**config.mk**
```make
export PLATFORM = asap7
export DESIGN_NAME = write_fsm_top
export DESIGN_NICKNAME = d
export VERILOG_FILES = /design/src/rtl/write_fsm_top.sv
export SDC_FILE = /design/constraint.sdc
export NUM_CORES = 1
export LEC_CHECK = 0
export ABC_AREA = 1
export BUFFER_PORTS_ARGS = -buffer_cell BUFx3_ASAP7_75t_R
export CORE_UTILIZATION = 35
export CORNER = BC
export CTS_BUF_LIST = BUFx8_ASAP7_75t_R
export DETAILED_ROUTE_END_ITERATION = 10
export PLACE_DENSITY = 0.65
export RECOVER_POWER = 100
export SYNTH_ARGS = -nofsm -noshare
export SYNTH_HDL_FRONTEND = slang
export SYNTH_SLANG_ARGS = --single-unit
```
**constraint.sdc**
```tcl
# times in ps, capacitances in fF
create_clock -name clk -period 558 [get_ports clk]
set_input_delay 83.7 -clock clk [delete_from_list [all_inputs] [get_ports clk]]
set_output_delay 83.7 -clock clk [all_outputs]
set_load 1 [all_outputs]
```
**src/rtl/write_fsm_top.sv**
```systemverilog
`default_nettype none
// ============================================================================
// Module   : write_fsm_top
// Purpose  : Write-side sequencer. On start it accepts a programmed number
//            of valid/ready data beats and issues one registered memory
//            write per beat at base address + beat index (wrapping).
//            Optional feature macro: WRITE_FSM_ABORT_EN (adds abort_i).
// Revision : 1.0 - initial release
// ============================================================================
module write_fsm_top #(
  parameter int CNT_WIDTH  = 8,
  parameter int ADDR_WIDTH = 8,
  parameter int DATA_WIDTH = 32
) (
  input  logic                  clk,
  input  logic                  rst_n,
  input  logic                  start_i,
  input  logic [CNT_WIDTH-1:0]  cnt_val_i,
  input  logic [ADDR_WIDTH-1:0] base_addr_i,
`ifdef WRITE_FSM_ABORT_EN
  input  logic                  abort_i,
`endif
  input  logic                  wdata_valid_i,
  input  logic [DATA_WIDTH-1:0] wdata_i,
  output logic                  wdata_ready_o,
  output logic                  wr_en_o,
  output logic [ADDR_WIDTH-1:0] wr_addr_o,
  output logic [DATA_WIDTH-1:0] wr_data_o,
  output logic [CNT_WIDTH-1:0]  cnt_o,
  output logic                  idle_o,
  output logic                  run_o,
  output logic                  done_o
);

  typedef enum logic [1:0] {
    S_IDLE = 2'd0,
    S_RUN  = 2'd1,
    S_DONE = 2'd2
  } state_t;

  state_t                r_state;
  state_t                w_next_state;
  logic [CNT_WIDTH-1:0]  r_cnt;
  logic [CNT_WIDTH-1:0]  r_len;
  logic [ADDR_WIDTH-1:0] r_base;
  logic                  r_wr_en;
  logic [ADDR_WIDTH-1:0] r_wr_addr;
  logic [DATA_WIDTH-1:0] r_wr_data;
  logic                  w_abort;
  logic                  w_ready;
  logic                  w_accept;
  logic                  w_last_beat;
  logic                  w_start;

`ifdef WRITE_FSM_ABORT_EN
  assign w_abort = abort_i;
`else
  assign w_abort = 1'b0;
`endif

  // Abort gates ready combinationally so no beat slips in on the abort cycle.
  assign w_ready     = (r_state == S_RUN) && !w_abort;
  assign w_accept    = w_ready && wdata_valid_i;
  assign w_last_beat = (r_cnt == (r_len - CNT_WIDTH'(1)));
  assign w_start     = (r_state == S_IDLE) && start_i;

  // State register.
  always_ff @(posedge clk) begin
    if (!rst_n) begin
      r_state <= S_IDLE;
    end else begin
      r_state <= w_next_state;
    end
  end

  // Next-state decode.
  always_comb begin
    w_next_state = r_state;
    case (r_state)
      S_IDLE: begin
        if (start_i) begin
          w_next_state = (cnt_val_i == '0) ? S_DONE : S_RUN;
        end
      end
      S_RUN: begin
        if (w_abort || (w_accept && w_last_beat)) begin
          w_next_state = S_DONE;
        end
      end
      S_DONE:  w_next_state = S_IDLE;
      default: w_next_state = S_IDLE;
    endcase
  end

  // Transaction parameters, beat counter and registered write port.
  always_ff @(posedge clk) begin
    if (!rst_n) begin
      r_cnt     <= '0;
      r_len     <= '0;
      r_base    <= '0;
      r_wr_en   <= 1'b0;
      r_wr_addr <= '0;
      r_wr_data <= '0;
    end else begin
      r_wr_en <= 1'b0;
      if (w_start) begin
        r_len  <= cnt_val_i;
        r_base <= base_addr_i;
        r_cnt  <= '0;
      end
      if (w_accept) begin
        r_cnt     <= r_cnt + CNT_WIDTH'(1);
        r_wr_en   <= 1'b1;
        // Truncation to ADDR_WIDTH gives the intended silent wrap.
        r_wr_addr <= r_base + ADDR_WIDTH'(r_cnt);
        r_wr_data <= wdata_i;
      end
    end
  end

  assign wdata_ready_o = w_ready;
  assign wr_en_o       = r_wr_en;
  assign wr_addr_o     = r_wr_addr;
  assign wr_data_o     = r_wr_data;
  assign cnt_o         = r_cnt;
  assign idle_o        = (r_state == S_IDLE);
  assign run_o         = (r_state == S_RUN);
  assign done_o        = (r_state == S_DONE);

endmodule
`default_nettype wire

```
# Yosys cells after proc, flatten, opt, wreduce, memory -nomap -nowiden
# Index checks and enable logic that the tools add are counted.
# word_totals
inputBits,52
word_cells,29
output_inout_bits,53
register_bits,67
# op_classes
n_eq_ne,5
n_addsub,3
muxes,7
reduce_logical,7
# ops
cell,count
8-bit two-way mux,2
8-bit by 1-bit adder with 8-bit output (second input constant),1
8-bit adder,1
8-bit equality test,1
8-bit zero test,1
8-bit by 1-bit subtractor with 8-bit output (second input constant),1
2-bit two-way mux,3
2-bit case mux with 2 select lines,1
1-bit logical AND,3
2-bit by 1-bit equality test with 1-bit output (second input constant),1
2-bit equality test (second input constant),1
2-bit zero test,1
2-bit by 1-bit != test with 1-bit output (second input constant),1
2-bit != test (second input constant),1
2-bit AND reduction,1
2-bit nonzero test,1
1-bit two-way mux,1

# Logic depth before layout (Yosys ltp)
# Gate-level depths: netlist of run 1.
# logic_depth
ltp_word,5
ltp_mapped,12

# Least setup slack after synthesis of run 1
# No wires, ideal clock.
# synth_path
path_type,reg2reg
startpoint,register r_cnt[0] (netlist: cnt_o[0])
endpoint,register r_wr_addr[7] (netlist: wr_addr_o[7])
stages_incl_launch_ff,13
period_less_slack_ps,258.7
required_ps,542.9
path_buffers,1
arrival_ps,243.7
path_slack_ps,299.3
path_cell_list,DFFHQNx1 BUFx6f NOR2x1 INVx1 OA21x2 OA22x2 AO21x1 AOI22x1 FAx1 FAx1 XOR2x2 XOR2x2 OA21x2
# synth_via
elab_chain_len,1
# synth_rtl
element,line_no,rtl
start: declaration,43,logic [CNT_WIDTH-1:0] r_cnt;
start signal: assignment,112,r_cnt <= r_cnt + CNT_WIDTH'(1);
8-bit adder,115,r_wr_addr <= r_base + ADDR_WIDTH'(r_cnt);
end signal: assignment,115,
end: declaration,47,logic [ADDR_WIDTH-1:0] r_wr_addr;
# No other way between the ends.
# A chain may end at the register's enable or synchronous reset.

# Worst setup path in the final report of run 1
# layout_path
startpoint,register r_state[0]
endpoint,register r_cnt[2] (netlist: cnt_o[2])
# layout_via
elab_chain_len,3
elab_cells_between_ends,6
classes_between,eq/ne (1); mux (1); reduce/logical (4)
# layout_rtl
element,line_no,rtl
start: declaration,41,state_t r_state;
start signal: assignment,72,r_state <= w_next_state;
2-bit by 1-bit equality test with 1-bit output or 2-bit zero test (tied branches),"62, 65",
"1-bit logical AND, on equally long branches","63, 65",
8-bit two-way mux or 2-bit nonzero test (tied branches),--,
# Several ways; a longest one is shown, not always the timed one.

==> summary.txt, run 1 <==
Post-Synthesis Net Count: 430
Die Wd: 13.85 um
final core utilization: 0.4339
Final setup violation count: 0
post-synth cell types: 33
DR WL M3: 427 um
reg2reg setup slack: 236 ps
CTS Hold Buffers Added: 0
Finished Layout Cells: 552
vias per cell: 5.895
Pleak: 37.23 nW
Clock Latency Late Sink: 40 ps
synthesized flop and latch total: 67
Port Buffers: 104
largest net degree at the start of global routing: 54
outcome: finished clean
first-pass GRT wire length: 1515 um
# DRC: 0
initial core utilization: 0.3597
fin crit share: 0.5773
highest metal used: M5
die area: 191.9 um^2
Synth Flop Type: DFFHQNx1
synth-to-layout area growth: 20.61%
Root Buffer: BUFx8
Worst Tran Pin Value: 261.7 ps
Avg WL per Cell: 1.736 um
Register Area: 19.54 um^2
fmax: 3.104 GHz
min setup slack post-route: 235.9 ps
register area share after synthesis: 0.3974
Async SR Flop Fraction: 0
core box area: 136.7 um^2
Tot GR Track Use: 0.06242
max_cap viols: 0
post-place instance area: 58.50 um^2
drt first pass iters: 3
Crit Path Max Fanout: 48
# rows: 43
Worst setup EP type: flop
min cycle time layout: 322.1 ps
antenna cells: 0
Slew Limit Headroom: 0.1822
clk buf depth: 2
Final Instance Area: 59.30 um^2
Post-CTS Setup Repair Bufs: 0
Remaining Overflow, GRT: 0
TNS Setup: 0 ps
RSZ-0062 raised after global routing: false
synthesized area: 49.16 um^2
hold_ws: 41.38 ps
CP arrival: 359 ps
I/O Pins: 105
syn_area_per_cell: 0.1315 um^2
power per cell area: 7839 nW/um^2
number of gates resized after CTS: 0
commonest non-fill, non-tap cell in the layout: OA21x2
Sink Count: 67
gp weighted congestion: 0.5342
commonest non-fill, non-tap cells in the layout: 96 x OA21x2, 67 x DFFHQNx1, 66 x INVx1
Mapped Cells: 374
H-tree depth: 3
DRT iter0 DRCs: 37
nets@finish: 519
Detail Route Antenna Nets: 0
HPWL after DPL: 720.5 um
Slew Viols, Final: 0
Place WS: 272.7 ps
Worst Skew: 2.563 ps
worst setup path class: reg -> reg
via count: 3254
Clock transition at path regs: 12 ps
Die H: 13.85 um
fillers: 718
number of global-route vias before repair: 3169
total CTS buffers: 9
startpoint type of the worst setup path: flop
Worst Path Required: 595 ps
dpl cells: 538
area of the multi-input gates: 23.77 um^2
CTS tree: done
Final Hold Fails: 0
final wirelength: 958 um
Total Power: 0.4648 mW
min-delay worst type: reg -> reg
synth warn: 1
Max VDD drop: 0.002273 V
layout cell share with drive strength beyond 1: 0.5343
M4 WL: 78 um
M2 wire length: 408 um
[sequential cells by signal (all words and copies together), names as in the netlist]
name	count
wr_data_o	32
cnt_o	8
r_len	8
wr_addr_o	8
wr_en_o	1
r_base	8
r_state	2
[worst paths after layout]
path | startpoint | end | cells after the start
worst max-delay path | r_state[0]$_SDFFE_PN0P_ | cnt_o[2]$_SDFFE_PN0P_ | 7
worst min-delay path | r_len[5]$_SDFFE_PN0P_ | r_len[5]$_SDFFE_PN0P_ | 1
worst max register to register | r_state[0]$_SDFFE_PN0P_ | cnt_o[2]$_SDFFE_PN0P_ | 7
worst min register to register | r_len[5]$_SDFFE_PN0P_ | r_len[5]$_SDFFE_PN0P_ | 1
[where the power goes]
group / switching (mW) / total, mW / internal, mW
clock: 0.0652 / 0.148 / 0.0831
sequential: 0.00975 / 0.211 / 0.201
combinational: 0.0464 / 0.106 / 0.0591
[critical path, cell delays in order, from the launching register on]
cell and delay (ps):
DFFHQNx1 42, INVx1 13, AND2x2 23, NAND2x1 103, INVx1 21, BUFx2 53, AO21x1 29, OA211x2 25
[synth_stat cells (5+ instances only)]
cell,instances,area share
BUFx2,18,0.027
XOR2x2,15,0.049
NAND2x2,6,0.018
AOI21x1,16,0.038
NOR2x1,17,0.030
DFFHQNx1,67,0.40
OA21x2,96,0.20
NAND3x1,5,0.016
AO21x1,14,0.025
NAND2x1,11,0.020
INVx1,61,0.054
[cell families (layout without fill, tap and decap cells)]
| kind of cell | after synthesis | after routing | share of synthesized area |
|---|---|---|---|
| xor gates and xnor gates | 16 | 16 | 0.05219 |
| and+or+nand+nor | 53 | 53 | 0.1195 |
| adders and majority gates | 4 | 4 | 0.01661 |
| DFF | 67 | 67 | 0.3974 |
| buffers and inverters | 94 | 186 | 0.1133 |
| AOI/OAI and AO/OA | 140 | 140 | 0.3010 |
[cell type report]
class | count | share of cell area
Sequential cell | 67 | 0.3295
Multi-Input combinational cell | 213 | 0.4008
Clock inverter | 4 | 0.003934
Inverter | 67 | 0.05164
Timing Repair Buffer | 105 | 0.1424
Clock buffer | 10 | 0.02951
Tap cell | 86 | 0.04229
[metal layers]
layer,up-vias,global-route usage
M7,-,0
M6,0,0
M5,0,0.02654
M4,59,0.02483
M3,179,0.1163
M2,1651,0.1396
M1,1365,-
(Power assumes the default switching activity.)
==> run 2: changes to the inputs <==
- PLACE_DENSITY: 0.65 -> 0.67
- clock period: 558 -> 275 ps (I/O delays scaled with it)
==> run 2 against run 1 <==
Against the previous run:
- register-to-register slack lost 220 ps
- sequential share of layout area down 0.44 points
- combinational power rose by 100%
- final cell count grew 1.6%
- clock power up 100%
- critical endpoint is now wr_addr_o[7]$_SDFFE_PN0P_
- highest routed layer unchanged
==> summary.txt, run 2 (same netlist as run 1, synthesis figures left out) <==
sw frac: 0.2722
clk buf depth: 2
CTS Hold Buffers Added: 0
area of the multi-input gates: 23.77 um^2
initial core utilization: 0.3597
number of global-route vias before repair: 3266
HPWL after DPL: 726.3 um
min cycle time layout: 254.9 ps
gp weighted congestion: 0.5507
Clock Power Share: 0.316
Avg WL per Cell: 1.709 um
Total Power: 0.9382 mW
Detail Route Antenna Nets: 0
Pleak: 38.24 nW
DRT iter0 DRCs: 79
commonest non-fill, non-tap cell in the layout: OA21x2
Root Buffer: BUFx8
worst setup path class: reg -> reg
via count: 3366
Largest register FFs: 32
dpl cells: 546
synth-to-layout area growth: 22.24%
drt first pass iters: 3
fin crit share: 0.9269
sw power: 0.2553 mW
Remaining Overflow, GRT: 0
Register Area: 19.54 um^2
Slew Limit Headroom: 0.6662
post-place instance area: 59.19 um^2
Internal Pwr Total: 0.6828 mW
vias per cell: 6.000
sequential power share: 0.454
number of gates resized after CTS: 0
I/O Pins: 105
final core utilization: 0.4397
Crit Path Max Fanout: 3
Final setup violation count: 0
# rows: 43
largest net degree at the start of global routing: 38
fillers: 720
CTS tree: done
Post-CTS Setup Repair Bufs: 0
Tot GR Track Use: 0.06277
antenna cells: 0
RSZ-0062 raised after global routing: false
first-pass GRT wire length: 1545 um
Port Buffers: 104
TNS Setup: 0 ps
layout cell share with drive strength beyond 1: 0.5474
Die H: 13.85 um
Worst setup EP type: flop
commonest non-fill, non-tap cells in the layout: 96 x OA21x2, 67 x DFFHQNx1, 64 x INVx1
Slew Viols, Final: 0
Sink Count: 67
startpoint type of the worst setup path: flop
Die Wd: 13.85 um
nets@finish: 527
outcome: finished clean
power per cell area: 15610 nW/um^2
total CTS buffers: 9
# DRC: 0
final wirelength: 959 um
logic gate share of total power: 0.230
min-delay worst type: in -> reg
Worst Tran Pin Value: 106.8 ps
Worst Path Required: 307 ps
die area: 191.9 um^2
max_cap viols: 0
core box area: 136.7 um^2
Max VDD drop: 0.004571 V
Final Hold Fails: 0
H-tree depth: 3
Clock Latency Late Sink: 40 ps
CP arrival: 287 ps
Final Instance Area: 60.10 um^2
fmax: 3.923 GHz
Clock transition at path regs: 12 ps
Worst Skew: 1.784 ps
Finished Layout Cells: 561
[run 2: per-layer routing]
metal	global-route usage	wire length, um	vias to the layer above
M1	-	-	1382
M2	0.1393	393	1754
M3	0.1177	429	185
M4	0.03139	97	45
M5	0.02012	39	0
M6	0	0	0
M7	0	0	-
[run 2: worst max-delay path, cell delays in order, from the launching register on]
cell,delay [ps]
DFFHQNx1,45
NOR2x1,11
INVx1,11
OA21x2,15
OA22x2,21
AO21x1,19
AOI22x1,14
FAx1,20
FAx1,23
XOR2x2,30
XOR2x2,23
OA21x2,14
[run 2: cell type report]
type / count / share of cell area
Inverter: 67 / 0.05289
Multi-Input combinational cell: 213 / 0.3954
Clock inverter: 6 / 0.006793
Timing Repair Buffer: 113 / 0.1519
Tap cell: 86 / 0.04173
Clock buffer: 9 / 0.02620
Sequential cell: 67 / 0.3251
[run 2: metrics by stage]
stage,worst slack (ps),hold WS (ps)
2_1_floorplan,16.27,40.02
3_3_place_gp,17.94,41.44
4_1_cts,19.00,14.08
6_report,20.11,14.70
5_1_grt,11.62,12.82
3_5_place_dp,14.52,41.69
[run 2: power groups by stage]
stage	registers, mW	logic [mW]	clock network, mW
floorplan	0.434	0.171	0
global placement	0.437	0.225	0
detailed placement	0.437	0.227	0
CTS	0.427	0.227	0.302
global route	0.428	0.226	0.313
finish	0.426	0.216	0.296
[run 2: path summary, 6_finish.rpt]
| kind | end | slack (ps) | cells past startpoint | from |
|---|---|---|---|---|
| worst max-delay path | wr_addr_o[7]$_SDFFE_PN0P_ | 20 | 11 | r_base[0]$_SDFFE_PN0P_ |
| worst min-delay path | r_base[7]$_SDFFE_PN0P_ | 15 | 2 | base_addr_i[7] |
| worst max register to register | wr_addr_o[7]$_SDFFE_PN0P_ | 20 | 11 | r_base[0]$_SDFFE_PN0P_ |
| worst min register to register | r_len[3]$_SDFFE_PN0P_ | 42 | 1 | r_len[3]$_SDFFE_PN0P_ |
==> run 3: changes to the inputs <==
- CORE_UTILIZATION: 35 -> 50
- PLACE_DENSITY: 0.67 -> 0.87
==> run 3 against run 2 <==
Against the previous run:
- sequential share of layout area grew 0.24 points
- fmax decreased by 0.52%
- die area shrank 26%
- critical endpoint is now wr_addr_o[0]$_SDFFE_PN0P_
- worst hold slack worse by 0.063 ps
- power grew 1.1%
- register-to-register slack hardly changed
- largest cell class unchanged
==> summary.txt, run 3 (same netlist as run 1, synthesis figures left out) <==
sw frac: 0.2774
layout cell share with drive strength beyond 1: 0.5474
largest net degree at the start of global routing: 38
Detail Route Antenna Nets: 0
worst setup path class: reg -> reg
Die Wd: 11.92 um
first-pass GRT wire length: 1502 um
Port Buffers: 104
Worst Path Required: 308 ps
min-delay worst type: in -> reg
Die H: 11.92 um
number of gates resized after CTS: 0
logic gate share of total power: 0.227
drt first pass iters: 2
Slew Limit Headroom: 0.6760
Worst R2R Start: r_state[0]$_SDFFE_PN0P_
final core utilization: 0.6211
die area: 142.0 um^2
RSZ-0062 raised after global routing: false
Root Buffer: BUFx8
sequential power share: 0.450
Post-CTS Setup Repair Bufs: 0
antenna cells: 0
via count: 3389
min-delay src: base_addr_i[0]
Reg2Reg Depth: 7
Final setup violation count: 0
Worst setup EP type: flop
worst hold path depth: 2
CP arrival: 289 ps
# rows: 36
Worst Tran Pin Value: 103.7 ps
Slew Viols, Final: 0
Crit Path Max Fanout: 37
sw power: 0.2631 mW
HPWL after DPL: 725.8 um
number of global-route vias before repair: 3351
TNS Setup: 0 ps
Pleak: 38.18 nW
nets@finish: 526
Worst Skew: 2.374 ps
reg2reg end: wr_addr_o[0]$_SDFFE_PN0P_
DRT iter0 DRCs: 80
I/O Pins: 105
Max VDD drop: 0.005470 V
Total Power: 0.9485 mW
commonest non-fill, non-tap cells in the layout: 96 x OA21x2, 67 x DFFHQNx1, 63 x INVx1
# DRC: 0
clk buf depth: 2
max_cap viols: 0
commonest non-fill, non-tap cell in the layout: OA21x2
core box area: 96.05 um^2
gp weighted congestion: 0.5255
outcome: finished clean
final wirelength: 943 um
fmax: 3.903 GHz
worst setup path startpoint: r_state[0]$_SDFFE_PN0P_
Largest register FFs: 32
CTS Hold Buffers Added: 0
synth-to-layout area growth: 21.35%
vias per cell: 6.196
Avg WL per Cell: 1.724 um
H-tree depth: 3
startpoint type of the worst setup path: flop
min cycle time layout: 256.2 ps
reg2reg setup slack: 19 ps
Hold Crit Endpoint: r_base[0]$_SDFFE_PN0P_
fin crit share: 0.9318
Tot GR Track Use: 0.08310
CTS tree: done
total CTS buffers: 9
Final Hold Fails: 0
Clock transition at path regs: 12 ps
fillers: 545
Clock Power Share: 0.324
Remaining Overflow, GRT: 0
Clock Latency Late Sink: 40 ps
Internal Pwr Total: 0.6854 mW
initial core utilization: 0.5118
Sink Count: 67
power per cell area: 15900 nW/um^2
## run 3: cell types whose count changed in the layout (fill, tap and decap cells not counted), sizes merged
cell	before	now
BUF	122	121
INV	73	74
## run 3: worst max path at each step
| stage | endpoint | slack [ps] | cells after the start |
|---|---|---|---|
| detailed placement | wr_addr_o[7]$_SDFFE_PN0P_ | 14 | 11 |
| global placement | wr_addr_o[7]$_SDFFE_PN0P_ | 19 | 11 |
| finish | wr_addr_o[0]$_SDFFE_PN0P_ | 19 | 7 |
| floorplan | wr_addr_o[7]$_SDFFE_PN0P_ | 16 | 12 |
| global route | wr_addr_o[7]$_SDFFE_PN0P_ | 10 | 11 |
| CTS | wr_addr_o[7]$_SDFFE_PN0P_ | 18 | 11 |
## run 3: power groups by stage
stage | Clock (mW) | Sequential (mW) | Combinational (mW)
floorplan | 0 | 0.434 | 0.171
global placement | 0 | 0.437 | 0.222
detailed placement | 0 | 0.438 | 0.225
CTS | 0.310 | 0.427 | 0.226
global route | 0.323 | 0.428 | 0.224
finish | 0.307 | 0.427 | 0.215
## run 3: cell type report
| class | count | area [um^2] | area share |
|---|---|---|---|
| inverter | 67 | 3.178 | 0.05327 |
| multi-input combinational | 213 | 23.71 | 0.3974 |
| sequential | 67 | 19.54 | 0.3275 |
| clock buffer | 9 | 1.575 | 0.02639 |
| timing repair buffer | 112 | 9.040 | 0.1515 |
| clock inverter | 7 | 0.5249 | 0.008798 |
| tap | 72 | 2.100 | 0.03519 |
## run 3: critical path, cell delays in order, from the launching register on
cell and delay [ps]:
DFFHQNx1 41, INVx1 15, AND2x2 21, NAND2x1 37, INVx1 31, BUFx3 39
OA21x2 29, OA21x2 16
## run 3: routing by layer
metal | part of all wire | track usage | wire length (um) | vias to the layer above
M7 | 0 | 0 | 0 | -
M6 | 0 | 0 | 0 | 0
M5 | 0.052 | 0.03384 | 49 | 0
M4 | 0.14 | 0.03499 | 135 | 48
M3 | 0.45 | 0.1647 | 429 | 189
M2 | 0.35 | 0.1737 | 328 | 1772
M1 | - | - | - | 1380
## run 3: metrics by stage
step	hold WS, ps	cell area, um^2	cells	setup WS [ps]
2_1_floorplan	40.02	49.16	374	16.27
3_3_place_gp	41.10	58.70	531	18.70
3_5_place_dp	42.18	58.70	531	14.10
4_1_cts	14.76	60.80	547	18.30
5_1_grt	13.77	59.66	547	10.09
6_report	14.64	59.66	547	18.77
